==> config.mk <==
export PLATFORM = ihp-sg13g2
export DESIGN_NAME = array_7_arbiter_flat
export DESIGN_NICKNAME = d
export VERILOG_FILES = /design/src/rtl/array_7_arbiter_if.sv /design/src/rtl/array_7_arbiter.sv /design/src/flat_wrapper.sv
export SDC_FILE = /design/constraint.sdc
export NUM_CORES = 1
export LEC_CHECK = 0
export BUFFER_PORTS_ARGS = -buffer_cell sg13g2_buf_2
export CAP_MARGIN = 20
export CORE_AREA = 20 20 576 579
export DETAILED_ROUTE_END_ITERATION = 12
export DIE_AREA = 0 0 596 599
export PLACE_DENSITY = 0.31
export RECOVER_POWER = 25
export SYNTH_ARGS = -nofsm -noshare
export SYNTH_HDL_FRONTEND = slang
export SYNTH_SLANG_ARGS = --single-unit
==> constraint.sdc <==
create_clock -name clock -period 2.6 [get_ports clock]
set_input_delay 0.39 -clock clock [delete_from_list [all_inputs] [get_ports clock]]
set_output_delay 0.39 -clock clock [all_outputs]
set_load 0.01 [all_outputs]
==> src/rtl/array_7_arbiter_if.sv <==
// rtl/array_7_arbiter_if.sv - request/response bus shared by the two array clients
//
// Purpose: bundles the per-requester request handshake, write payload and the
//          read response of both clients into one bus.
// Ports (per requester i = 0..1, packed by index):
//   req_valid[i]  client -> arbiter  request valid
//   req_ready[i]  arbiter -> client  request accepted when valid && ready
//   req_write[i]  client -> arbiter  1 = masked write, 0 = read
//   req_addr[i]   client -> arbiter  entry address
//   req_wdata[i]  client -> arbiter  write data
//   req_wmask[i]  client -> arbiter  per-bit write enable
//   resp_valid[i] arbiter -> client  one-cycle read data valid pulse
//   resp_rdata    arbiter -> clients shared read data
interface array_7_arbiter_if #(
    parameter int ADDR_W = 7,
    parameter int DATA_W = 216
) ();
    logic [1:0]             req_valid;
    logic [1:0]             req_ready;
    logic [1:0]             req_write;
    logic [1:0][ADDR_W-1:0] req_addr;
    logic [1:0][DATA_W-1:0] req_wdata;
    logic [1:0][DATA_W-1:0] req_wmask;
    logic [1:0]             resp_valid;
    logic [DATA_W-1:0]      resp_rdata;

    modport master (
        output req_valid, req_write, req_addr, req_wdata, req_wmask,
        input  req_ready, resp_valid, resp_rdata
    );

    modport slave (
        input  req_valid, req_write, req_addr, req_wdata, req_wmask,
        output req_ready, resp_valid, resp_rdata
    );
endinterface

==> src/rtl/array_7_arbiter.sv <==
// rtl/array_7_arbiter.sv - two-requester round-robin arbiter and clear sequencer for the array
//
// Purpose: clears every array entry after reset or flush, then shares the single
//          read/write array port between two requesters with round-robin priority.
//          Read data is returned one cycle after acceptance.
// Ports:
//   clock       rising-edge clock (also the array clock)
//   reset_n     asynchronous active-low reset
//   flush       one-cycle pulse; re-clear the whole array (ignored while clearing)
//   init_done   high while requests are being served
//   req_bus     request/response bus of both requesters (slave side)
//   sram_addr, sram_en, sram_wmode, sram_wmask, sram_wdata  array command port
//   sram_rdata  array read data, valid the cycle after a read enable
module array_7_arbiter #(
    parameter int DEPTH  = 128,
    parameter int ADDR_W = 7,
    parameter int DATA_W = 216
) (
    input  logic                clock,
    input  logic                reset_n,
    input  logic                flush,
    output logic                init_done,
    array_7_arbiter_if.slave    req_bus,
    output logic [ADDR_W-1:0]   sram_addr,
    output logic                sram_en,
    output logic                sram_wmode,
    output logic [DATA_W-1:0]   sram_wmask,
    output logic [DATA_W-1:0]   sram_wdata,
    input  logic [DATA_W-1:0]   sram_rdata
);

    typedef enum logic {ST_INIT, ST_RUN} state_t;

    state_t            state_q, state_d;
    logic [ADDR_W-1:0] cnt_q, cnt_d;
    logic              rr_q, rr_d;
    // One-hot id of the requester whose read was accepted last cycle.
    logic [1:0]        resp_q, resp_d;
    logic [1:0]        grant;
    logic              sel;

    always_ff @(posedge clock or negedge reset_n) begin
        if (!reset_n) begin
            state_q <= ST_INIT;
            cnt_q   <= '0;
            rr_q    <= 1'b0;
            resp_q  <= '0;
        end else begin
            state_q <= state_d;
            cnt_q   <= cnt_d;
            rr_q    <= rr_d;
            resp_q  <= resp_d;
        end
    end

    always_comb begin
        state_d    = state_q;
        cnt_d      = cnt_q;
        rr_d       = rr_q;
        resp_d     = '0;
        grant      = '0;
        sel        = 1'b0;
        sram_en    = 1'b0;
        sram_wmode = 1'b0;
        sram_addr  = cnt_q;
        sram_wmask = '0;
        sram_wdata = '0;

        case (state_q)
            ST_INIT: begin
                sram_en    = 1'b1;
                sram_wmode = 1'b1;
                sram_wmask = '1;
                cnt_d      = cnt_q + 1'b1;
                if (cnt_q == ADDR_W'(DEPTH - 1)) begin
                    state_d = ST_RUN;
                end
            end
            ST_RUN: begin
                // rr_q names the requester that wins a tie.
                grant[0] = req_bus.req_valid[0] & (~req_bus.req_valid[1] | ~rr_q);
                grant[1] = req_bus.req_valid[1] & (~req_bus.req_valid[0] |  rr_q);
                // On a tie the winner was rr_q, so the loser is its complement.
                if (&req_bus.req_valid) begin
                    rr_d = ~rr_q;
                end
                sel = grant[1];
                if (|grant) begin
                    sram_en    = 1'b1;
                    sram_wmode = req_bus.req_write[sel];
                    sram_addr  = req_bus.req_addr[sel];
                    sram_wmask = req_bus.req_wmask[sel];
                    sram_wdata = req_bus.req_wdata[sel];
                    if (!req_bus.req_write[sel]) begin
                        resp_d = grant;
                    end
                end
                // The access accepted alongside the flush still goes out above.
                if (flush) begin
                    state_d = ST_INIT;
                    cnt_d   = '0;
                end
            end
            default: begin
                state_d = ST_INIT;
                cnt_d   = '0;
            end
        endcase

        // The state register already holds INIT during reset; keep the array idle.
        if (!reset_n) begin
            sram_en = 1'b0;
            grant   = '0;
        end
    end

    assign req_bus.req_ready  = grant;
    assign req_bus.resp_valid = resp_q;
    assign req_bus.resp_rdata = sram_rdata;
    assign init_done          = (state_q == ST_RUN);

endmodule

==> src/flat_wrapper.sv <==
// flat-port wrapper written by rule: the top's interface ports become plain ports
module array_7_arbiter_flat 
#(
    parameter int DEPTH  = 128,
    parameter int ADDR_W = 7,
    parameter int DATA_W = 216
)
  (clock, reset_n, flush, init_done, sram_addr, sram_en, sram_wmode, sram_wmask, sram_wdata, sram_rdata, req_bus_req_valid, req_bus_req_write, req_bus_req_addr, req_bus_req_wdata, req_bus_req_wmask, req_bus_req_ready, req_bus_resp_valid, req_bus_resp_rdata);
  array_7_arbiter_if #(.ADDR_W(ADDR_W), .DATA_W(DATA_W)) req_bus_i ();
  input  logic clock;
  input  logic reset_n;
  input  logic flush;
  output logic init_done;
  output logic [ADDR_W-1:0] sram_addr;
  output logic sram_en;
  output logic sram_wmode;
  output logic [DATA_W-1:0] sram_wmask;
  output logic [DATA_W-1:0] sram_wdata;
  input  logic [DATA_W-1:0] sram_rdata;
  input wire logic [$bits(req_bus_i.req_valid)-1:0] req_bus_req_valid;
  input wire logic [$bits(req_bus_i.req_write)-1:0] req_bus_req_write;
  input wire logic [$bits(req_bus_i.req_addr)-1:0] req_bus_req_addr;
  input wire logic [$bits(req_bus_i.req_wdata)-1:0] req_bus_req_wdata;
  input wire logic [$bits(req_bus_i.req_wmask)-1:0] req_bus_req_wmask;
  output wire logic [$bits(req_bus_i.req_ready)-1:0] req_bus_req_ready;
  output wire logic [$bits(req_bus_i.resp_valid)-1:0] req_bus_resp_valid;
  output wire logic [$bits(req_bus_i.resp_rdata)-1:0] req_bus_resp_rdata;
  assign req_bus_i.req_valid = req_bus_req_valid;
  assign req_bus_i.req_write = req_bus_req_write;
  assign req_bus_i.req_addr = req_bus_req_addr;
  assign req_bus_i.req_wdata = req_bus_req_wdata;
  assign req_bus_i.req_wmask = req_bus_req_wmask;
  assign req_bus_req_ready = req_bus_i.req_ready;
  assign req_bus_resp_valid = req_bus_i.resp_valid;
  assign req_bus_resp_rdata = req_bus_i.resp_rdata;
  array_7_arbiter #(.DEPTH(DEPTH), .ADDR_W(ADDR_W), .DATA_W(DATA_W)) u_core (.clock(clock), .reset_n(reset_n), .flush(flush), .init_done(init_done), .req_bus(req_bus_i), .sram_addr(sram_addr), .sram_en(sram_en), .sram_wmode(sram_wmode), .sram_wmask(sram_wmask), .sram_wdata(sram_wdata), .sram_rdata(sram_rdata));
endmodule
==> qor.yml, run 1 <==
status: "finished, violations left"
violations: "max-fanout violations"
drive_above_1_share_pct: 46.3
seq_power_share_pct: 14.4
io_buffer_count: 1330
end_kind: "output pin"
fin_crit_ns: 2.35
fmax_mhz: 426
critPathMaxStageDelay_ns: 0.35
initial_utilization_pct: 5.57
maxSlewViolCount: 0
setup_viol: 0
row_count: 147
synth-seq-cells: 11
p_sw_mw: 1.15
relSlewSlack_pct: 81.0
die_h_um: 599
nNetsFinal: 4193
synth-warning-count: 1
clock_sinks: 11
ys_types: 25
final_common_cell: "buf_2"
path_max_fanout: 8
fin_setup_tns_ns: 0
dp.cells: 3087
maxCapViolCount: 0
cts_root_buffer: "buf_16"
worstHoldPathCells: 1
preCtsSetupSlack_ns: 0.156
hold_buffers: 0
clkPwrFrac_pct: 10.2
wl_metal2_mm: 111
fin_crit_sh_pct: 90.3
switching_share_pct: 46.7
worst-r2r-cell-count: 6
crit_family: "buffers and inverters"
clock_path_buffers: 2
post_cts_resize_count: 0
setup_ws_ns: 0.252
tightest_slew_ns: 0.475
critPathKind: "in -> out"
path_buf_inv: 6
die_w_um: 596
dp_hpwl_mm: 226
gp_congestion: 0.713
metal4_length_mm: 6.91
antenna_left: 0
syn-cell-area_mm2: 0.0172
clkSlewWorstSetupHoldPaths_ns: 0.02
required_ns: 2.21
irDropWorstVdd_mv: 3.12
drv_fanout: 1
via_per_inst: 6.12
final-hold-violation-count: 0
htree_levels: 1
powerDensity_mw_per_mm2: 86.0
start_kind: "primary input"
p_int_mw: 1.30
area_delta_synth_final_pct: 67.0
grt_start_max_net_pins: 9
syn_inst: 1786
cts_tree: "built"
fin_cells: 3098
ios: 1763
die_area_mm2: 0.357
drc: 0
drtPass1Iterations: 6
coreArea_mm2: 0.309
vias: 19000
grt_pass1_wl_mm: 285
pwr-share-comb_pct: 75.5
final_cell_mix: "buf_2, nand2_1, a21oi_1"
routed_wl_mm: 239
wl_metal3_mm: 115
taps: 0
cts_buffers: 3
p_total_mw: 2.47
syn-num-nets: 2887
dr.first_iter.drc_count: 1223
rsz0062_at_grt: "no"
postSynthAreaPerCell_um2: 9.64
nFillCells: 24200
crit_arrival_ns: 1.96
insertion_delay_ns: 0.12
p_leak_nw: 17500
dpl_cell_area_mm2: 0.0286
post_drt_wl_per_cell_um: 77.3
crit_path_cell_trace: "buf_2, nand2b_2, and2_1, buf_8, buf_8, buf_1, buf_1, nand2_1, a21oi_1, buf_2"
final_area_mm2: 0.0287
grt.overflow.total: 0
hold_path_class: "reg -> reg"
cp.depth: 10
slowest_stage: "a21oi_1"
cts_setup_buffers: 0
grt_antenna_before_repair: 22
clock_skew_ns: 0.00221
grt_pass1_vias: 19800
grt_use_total_pct: 8.16
ys_seq_area_share_pct: 3.13
[metrics by stage]
| step | hold WS [ns] | util (%) |
|---|---|---|
| detailed placement | 0.326 | 9.25 |
| floorplan | 0.269 | - |
| finish | 0.331 | 9.31 |
| CTS | 0.334 | 9.29 |
| global placement | 0.326 | 9.25 |
| global route | 0.354 | 9.30 |
[path summary, 6_finish.rpt]
kind | startpoint | endpoint | slack [ns]
hold / removal | u_core.rr_q | u_core.rr_q | 0.33
min in group asynchronous | reset_n | u_core.req_bus.resp_valid[0] | 0.73
max in group asynchronous | reset_n | u_core.cnt_q[1] | 1.58
setup / recovery | req_bus_req_valid[0] | sram_wdata[21] | 0.25
setup reg to reg | u_core.init_done | u_core.req_bus.resp_valid[0] | 1.42
hold reg to reg | u_core.rr_q | u_core.rr_q | 0.33
[flip-flops by register name (all words and copies together) (netlist names)]
signal,count
u_core.init_done,1
u_core.cnt_q,7
u_core.req_bus.resp_valid,2
u_core.rr_q,1
[synth_stat cells]
library cell  number  area, um2
nand2b_2           1       14.5
dfrbpq_1          11        539
or2_1              1       9.07
nor2b_1            2       18.1
o21ai_1          224       2030
nand2_1          439       3190
buf_2             64        581
nand2b_1           3       27.2
buf_4             14        203
inv_1              1       5.44
buf_1            284       2060
buf_16             2       90.7
xnor2_1            2       29.0
inv_2              1       7.26
and3_1             1       12.7
and2_1             3       27.2
buf_8             52       1230
nor3_1             1       9.07
nand3_1            4       36.3
xor2_1             2       29.0
nor3_2             1       16.3
a21oi_1          435       3950
nand3b_1         222       2820
nor2_2             1       10.9
mux2_1            15        272
[power groups by stage]
stage / sequential (mW) / combinational, mW / clock [mW]
floorplan: 0.332 / 1.00 / 0
global placement: 0.356 / 1.89 / 0
detailed placement: 0.358 / 1.90 / 0
CTS: 0.356 / 1.90 / 0.237
global route: 0.365 / 2.06 / 0.244
finish: 0.356 / 1.86 / 0.251
[layer usage]
layer / up-vias / track usage [%] / part of all wire, %
Metal5: - / 0.837 / 2.8
Metal4: 136 / 0.612 / 2.9
Metal3: 621 / 14.1 / 48
Metal2: 9724 / 17.3 / 46
Metal1: 8493 / - / -
[kinds of logic after synthesis]
family          share of synthesized area (%)
simple gates                             36.0
compound gates                           34.7
buf+inv                                  24.3
mux                                      1.58
flops                                    3.13
xor+xnor                                0.337
[worst register-to-register path, stage by stage (launching register included)]
cell	delay [ns]
dfrbpq_1	0.22
buf_2	0.22
buf_1	0.16
buf_1	0.18
nand2_1	0.08
a21oi_1	0.09
nor2b_1	0.11
[cell type report]
cell class / count / area [um2] / area share, %
inverter: 2 / 12.7 / 0.0442
clock inverter: 1 / 5.44 / 0.0189
timing repair buffer: 1717 / 15500 / 54.0
sequential: 11 / 539 / 1.88
antenna: 7 / 38.1 / 0.133
multi-input combinational: 1357 / 12500 / 43.5
clock buffer: 3 / 136 / 0.473
Power figures use the tool's default switching activity.
==> run 2: changes to the inputs <==
--- a/config.mk
+++ b/config.mk
@@ -7,10 +7,12 @@
 export LEC_CHECK = 0
 export BUFFER_PORTS_ARGS = -buffer_cell sg13g2_buf_2
 export CAP_MARGIN = 20
-export CORE_AREA = 20 20 576 579
+export CELL_PAD_IN_SITES_DETAIL_PLACEMENT = 0
+export CELL_PAD_IN_SITES_GLOBAL_PLACEMENT = 1
+export CORE_AREA = 20 20 584 587
 export DETAILED_ROUTE_END_ITERATION = 12
-export DIE_AREA = 0 0 596 599
-export PLACE_DENSITY = 0.31
+export DIE_AREA = 0 0 604 607
+export PLACE_DENSITY = 0.4
 export RECOVER_POWER = 25
 export SYNTH_ARGS = -nofsm -noshare
 export SYNTH_HDL_FRONTEND = slang
==> constraint.sdc (replaced) <==
create_clock -name clock -period 2.77 [get_ports clock]
set_input_delay 0.4155 -clock clock [delete_from_list [all_inputs] [get_ports clock]]
set_output_delay 0.4155 -clock clock [all_outputs]
set_load 0.01 [all_outputs]
==> qor.yml, run 2 <==
synth_area_leaders: "a21oi_1, nand2_1, nand3b_1"
synth_flop_cell: "dfrbpq_1"
syn-cell-area_mm2: 0.0172  # unchanged
io_buffer_count: 1330  # unchanged
clock_sinks: 11  # unchanged
stop_stage: "5_2_route"
ios: 1763  # unchanged
ys_types: 25  # unchanged
tool.error: "[ERROR DRT-0255] Maze Route cannot find path of net sram_rdata[30] in worker of routeBox ( 302400 554400 ) ( 352800 607000 )."
ys_seq_area_share_pct: 3.13  # unchanged
row_count: 149  # +1.4%
htree_levels: 1  # unchanged
cts_buffers: 3  # unchanged
grt_antenna_before_repair: 14  # -36%
cts_setup_buffers: 0  # unchanged
post_cts_resize_count: 0  # unchanged
preCtsSetupSlack_ns: 0.151  # -0.00510 ns
status: "stopped before the end"
grt_start_max_net_pins: 9  # unchanged
synth.most_common_cell: "nand2_1"
grt_pass1_vias: 19600  # -0.58%
syn-num-nets: 2887  # unchanged
syn_inst: 1786  # unchanged
grt_pass1_wl_mm: 278  # -2.4%
synth-seq-cells: 11  # unchanged
postSynthAreaPerCell_um2: 9.64  # unchanged
dp_hpwl_mm: 222  # -2.0%
hold_buffers: 0  # unchanged
clock_path_buffers: 2  # unchanged
synth-warning-count: 1  # unchanged
die_h_um: 607  # +1.3%
initial_utilization_pct: 5.42  # -0.15 points
cts_root_buffer: "buf_16"
netlist_top_cells_count: "nand2_1, a21oi_1, buf_1"
dp.cells: 3079  # -0.26%
gp_congestion: 0.665  # -6.7%
die_w_um: 604  # +1.3%
yosysTopAreaCell: "a21oi_1"
synth_top_area_share_pct: 22.9  # unchanged
grt.overflow.total: 0  # unchanged
grt_use_total_pct: 7.76  # -0.40 points
run 2: cell counts after synthesis:
No cell type changed its count.
run 2: through the flow:
step,hold WS (ns),instance area (um2),util (%)
after floorplan,0.269,17200,-
after global placement,0.302,28500,8.97
after detailed placement,0.287,28500,8.97
after CTS,0.311,28600,9.02
after global routing,0.324,28600,9.02
run 2: metal layers:
layer	GRT usage [%]
Metal3	13.3
Metal4	0.0632
Metal2	17.2
Metal5	0.708
run 2: kinds of logic after synthesis:
| kind of cell | count (synthesis) | synth area share (%) |
|---|---|---|
| flops | 11 | 3.13 |
| compound gates | 659 | 34.7 |
| simple gates | 679 | 36.0 |
| xor+xnor | 4 | 0.337 |
| mux | 15 | 1.58 |
| buf+inv | 418 | 24.3 |
==> run 3: changes to the inputs <==
--- a/config.mk
+++ b/config.mk
@@ -7,12 +7,10 @@
 export LEC_CHECK = 0
 export BUFFER_PORTS_ARGS = -buffer_cell sg13g2_buf_2
 export CAP_MARGIN = 20
-export CELL_PAD_IN_SITES_DETAIL_PLACEMENT = 0
-export CELL_PAD_IN_SITES_GLOBAL_PLACEMENT = 1
-export CORE_AREA = 20 20 584 587
+export CORE_AREA = 20 20 576 579
 export DETAILED_ROUTE_END_ITERATION = 12
-export DIE_AREA = 0 0 604 607
-export PLACE_DENSITY = 0.4
+export DIE_AREA = 0 0 596 599
+export PLACE_DENSITY_LB_ADDON = 0.15
 export RECOVER_POWER = 25
 export SYNTH_ARGS = -nofsm -noshare
 export SYNTH_HDL_FRONTEND = slang
==> qor.yml, run 3 (same netlist as run 1, synthesis figures left out) <==
status: "finished, violations left"
violations: "max-fanout violations"
taps: 0
dp.cells: 3088  # +0.29%
grt_antenna_before_repair: 10  # -4
fin_crit_ns: 2.45
metal3_usage_pct: 13.7  # +0.46 points
end_kind: "output pin"
drc: 0
drtPass1Iterations: 4
start_kind: "primary input"
via_per_inst: 5.88
cts_root_buffer: "buf_16"
dp_hpwl_mm: 216  # -2.4%
grt-busiest-layer: "Metal2"
crit_arrival_ns: 2.03
row_count: 147  # -1.3%
hold_buffers: 0  # unchanged
post_drt_wl_per_cell_um: 73.8
fmax_mhz: 409
hold_path_class: "reg -> reg"
irDropWorstVdd_mv: 1.38
critPathKind: "in -> out"
antenna_left: 0
die_w_um: 596  # -1.3%
clock_skew_ns: 0.00235
coreArea_mm2: 0.309
gp_congestion: 0.680  # +2.2%
fin_cells: 3096
grt_use_total_pct: 7.78  # +0.012 points
area_delta_synth_final_pct: 67.2
ios: 1763  # unchanged
setup_ws_ns: 0.324
maxCapViolCount: 0
final_area_mm2: 0.0288
io_buffer_count: 1330  # unchanged
tightest_slew_ns: 0.414
nNetsFinal: 4194
initial_utilization_pct: 5.57  # +0.15 points
p_total_mw: 2.35
fin_crit_sh_pct: 88.3
die_area_mm2: 0.357
drv_fanout: 1
cts_tree: "built"
grt_pass1_vias: 19600  # -0.12%
relSlewSlack_pct: 83.5
dpl_cell_area_mm2: 0.0286  # +0.45%
dr.first_iter.drc_count: 936
preCtsSetupSlack_ns: 0.0893  # -0.0619 ns
final-hold-violation-count: 0
powerDensity_mw_per_mm2: 81.7
setup_viol: 0
largest_register_ffs: 7
final_cell_mix: "buf_2, nand2_1, a21oi_1"
nFillCells: 24200
drive_above_1_share_pct: 46.1
fin_setup_tns_ns: 0
htree_levels: 1  # unchanged
required_ns: 2.35
clkSlewWorstSetupHoldPaths_ns: 0.02
grt.overflow.total: 0  # unchanged
insertion_delay_ns: 0.12
die_h_um: 599  # -1.3%
grt_util_metal4_pct: 0.219  # +0.16 points
path_max_fanout: 8
vias: 18200
clock_sinks: 11  # unchanged
routed_wl_mm: 228
clock_path_buffers: 2  # unchanged
maxSlewViolCount: 0
grt_pass1_wl_mm: 273  # -2.0%
cts_buffers: 3  # unchanged
regMostFlops: "u_core.cnt_q"
grtUsagemetal2_pct: 16.7  # -0.58 points
final_common_cell: "buf_2"
rsz0062_at_grt: "no"
p_leak_nw: 17500
grt_start_max_net_pins: 9  # unchanged
run 3: worst max-delay path, cell delays in order:
cell and delay (ns):
buf_2 0.10, nand2b_2 0.05, buf_2 0.13, buf_1 0.24
buf_1 0.26, buf_1 0.22, buf_1 0.17, nand3b_1 0.14
o21ai_1 0.08, a21oi_1 0.09, buf_2 0.13
run 3: report_power, final:
group	switching, mW	internal, mW	total, mW
combinational	0.983	0.779	1.76
sequential	0.0641	0.290	0.354
clock	0.0572	0.159	0.233
total	1.10	1.23	2.35
run 3: final timing paths:
| kind | from | end | slack [ns] | cells after the start |
|---|---|---|---|---|
| setup reg to reg | u_core.init_done | u_core.cnt_q[6] | 1.56 | 5 |
| hold reg to reg | u_core.cnt_q[6] | u_core.cnt_q[6] | 0.34 | 2 |
| max in group asynchronous | reset_n | u_core.cnt_q[4] | 1.80 | 2 |
| min in group asynchronous | reset_n | u_core.req_bus.resp_valid[0] | 0.65 | 1 |
| hold / removal | u_core.cnt_q[6] | u_core.cnt_q[6] | 0.34 | 2 |
| setup / recovery | req_bus_req_valid[0] | sram_wmask[113] | 0.32 | 11 |
run 3: what timing repair did:
action / CTS / global route
setup buffers: 0 / 0
setup endpoints to repair: 0 / 1
resized for setup: 0 / 1
run 3: final cells by class:
type	count	area (um2)	area share [%]
multi-input cells	1357	12500	43.4
inverters	2	12.7	0.0442
diodes	4	21.8	0.0757
clock buffers	3	136	0.473
repair buffers	1718	15600	54.1
flip-flops and latches	11	539	1.87
clock inverters	1	5.44	0.0189
run 3: layer usage:
metal | up-vias | wire (um)
Metal1 | 8494 | -
Metal2 | 9248 | 109000
Metal3 | 391 | 112000
Metal4 | 74 | 3150
Metal5 | - | 4850
run 3: per-stage QoR:
stage,util [%],hold slack (ns)
4_1_cts,9.31,0.345
5_1_grt,9.31,0.363
2_1_floorplan,-,0.269
6_report,9.31,0.335
3_5_place_dp,9.26,0.338
3_3_place_gp,9.26,0.336
==> run 4: changes to the inputs <==
--- a/config.mk
+++ b/config.mk
@@ -7,11 +7,14 @@
 export LEC_CHECK = 0
 export BUFFER_PORTS_ARGS = -buffer_cell sg13g2_buf_2
 export CAP_MARGIN = 20
-export CORE_AREA = 20 20 576 579
+export CELL_PAD_IN_SITES_DETAIL_PLACEMENT = 0
+export CELL_PAD_IN_SITES_GLOBAL_PLACEMENT = 1
+export CORE_AREA = 20 20 584 587
 export DETAILED_ROUTE_END_ITERATION = 12
-export DIE_AREA = 0 0 596 599
+export DIE_AREA = 0 0 604 607
 export PLACE_DENSITY_LB_ADDON = 0.15
 export RECOVER_POWER = 25
 export SYNTH_ARGS = -nofsm -noshare
 export SYNTH_HDL_FRONTEND = slang
 export SYNTH_SLANG_ARGS = --single-unit
+export TNS_END_PERCENT = 30
==> constraint.sdc (replaced) <==
create_clock -name clock -period 3.1 [get_ports clock]
set_input_delay 0.465 -clock clock [delete_from_list [all_inputs] [get_ports clock]]
set_output_delay 0.465 -clock clock [all_outputs]
set_load 0.01 [all_outputs]
==> qor.yml, run 4 <==
syn-num-nets: 2887  # unchanged
stop_stage: "5_2_route"
synth_top_area_share_pct: 22.9  # unchanged
grt.overflow.total: 0  # unchanged
post_cts_resize_count: 0  # unchanged
tool.error: "[ERROR DRT-0255] Maze Route cannot find path of net sram_rdata[80] in worker of routeBox ( 100800 554400 ) ( 151200 607000 )."
ys_types: 25  # unchanged
grt_start_max_net_pins: 9  # unchanged
die_h_um: 607  # +1.3%
row_count: 149  # +1.4%
clock_path_buffers: 2  # unchanged
synth-seq-cells: 11  # unchanged
synth.most_common_cell: "nand2_1"
ios: 1763  # unchanged
clock_sinks: 11  # unchanged
grt_pass1_wl_mm: 272  # -0.25%
syn_inst: 1786  # unchanged
cts_setup_buffers: 0  # unchanged
cts_root_buffer: "buf_16"
io_buffer_count: 1330  # unchanged
synth_flop_cell: "dfrbpq_1"
postSynthAreaPerCell_um2: 9.64  # unchanged
netlist_top_cells_count: "nand2_1, a21oi_1, buf_1"
dpl_cell_area_mm2: 0.0281  # -1.8%
die_w_um: 604  # +1.3%
synth-warning-count: 1  # unchanged
gp_congestion: 0.665  # -2.2%
dp_hpwl_mm: 215  # -0.76%
grt_use_total_pct: 7.58  # -0.20 points
synth_area_leaders: "a21oi_1, nand2_1, nand3b_1"
grt_antenna_before_repair: 14  # +4
syn-cell-area_mm2: 0.0172  # unchanged
ys_seq_area_share_pct: 3.13  # unchanged
status: "stopped before the end"
hold_buffers: 0  # unchanged
yosysTopAreaCell: "a21oi_1"
grt_pass1_vias: 19500  # -0.58%
htree_levels: 1  # unchanged
cts_buffers: 3  # unchanged
initial_utilization_pct: 5.42  # -0.15 points
## run 4: cell counts after synthesis
No cell type changed its count.
## run 4: logic make-up after synthesis
group | after synthesis | share of synthesized area (%)
compound gates | 659 | 34.7
buf+inv | 418 | 24.3
flops | 11 | 3.13
xor+xnor | 4 | 0.337
mux | 15 | 1.58
simple gates | 679 | 36.0
## run 4: layer usage
layer,GRT usage [%]
Metal5,0.412
Metal2,16.7
Metal4,0.0410
Metal3,13.3
## run 4: metrics by stage
| stage | setup WS [ns] | util [%] | std cells |
|---|---|---|---|
| after floorplan | 1.48 | - | 1786 |
| after global routing | 0.160 | 8.89 | 3050 |
| after CTS | 0.313 | 8.89 | 3050 |
| after global placement | 0.371 | 8.85 | 3046 |
| after detailed placement | 0.322 | 8.85 | 3046 |
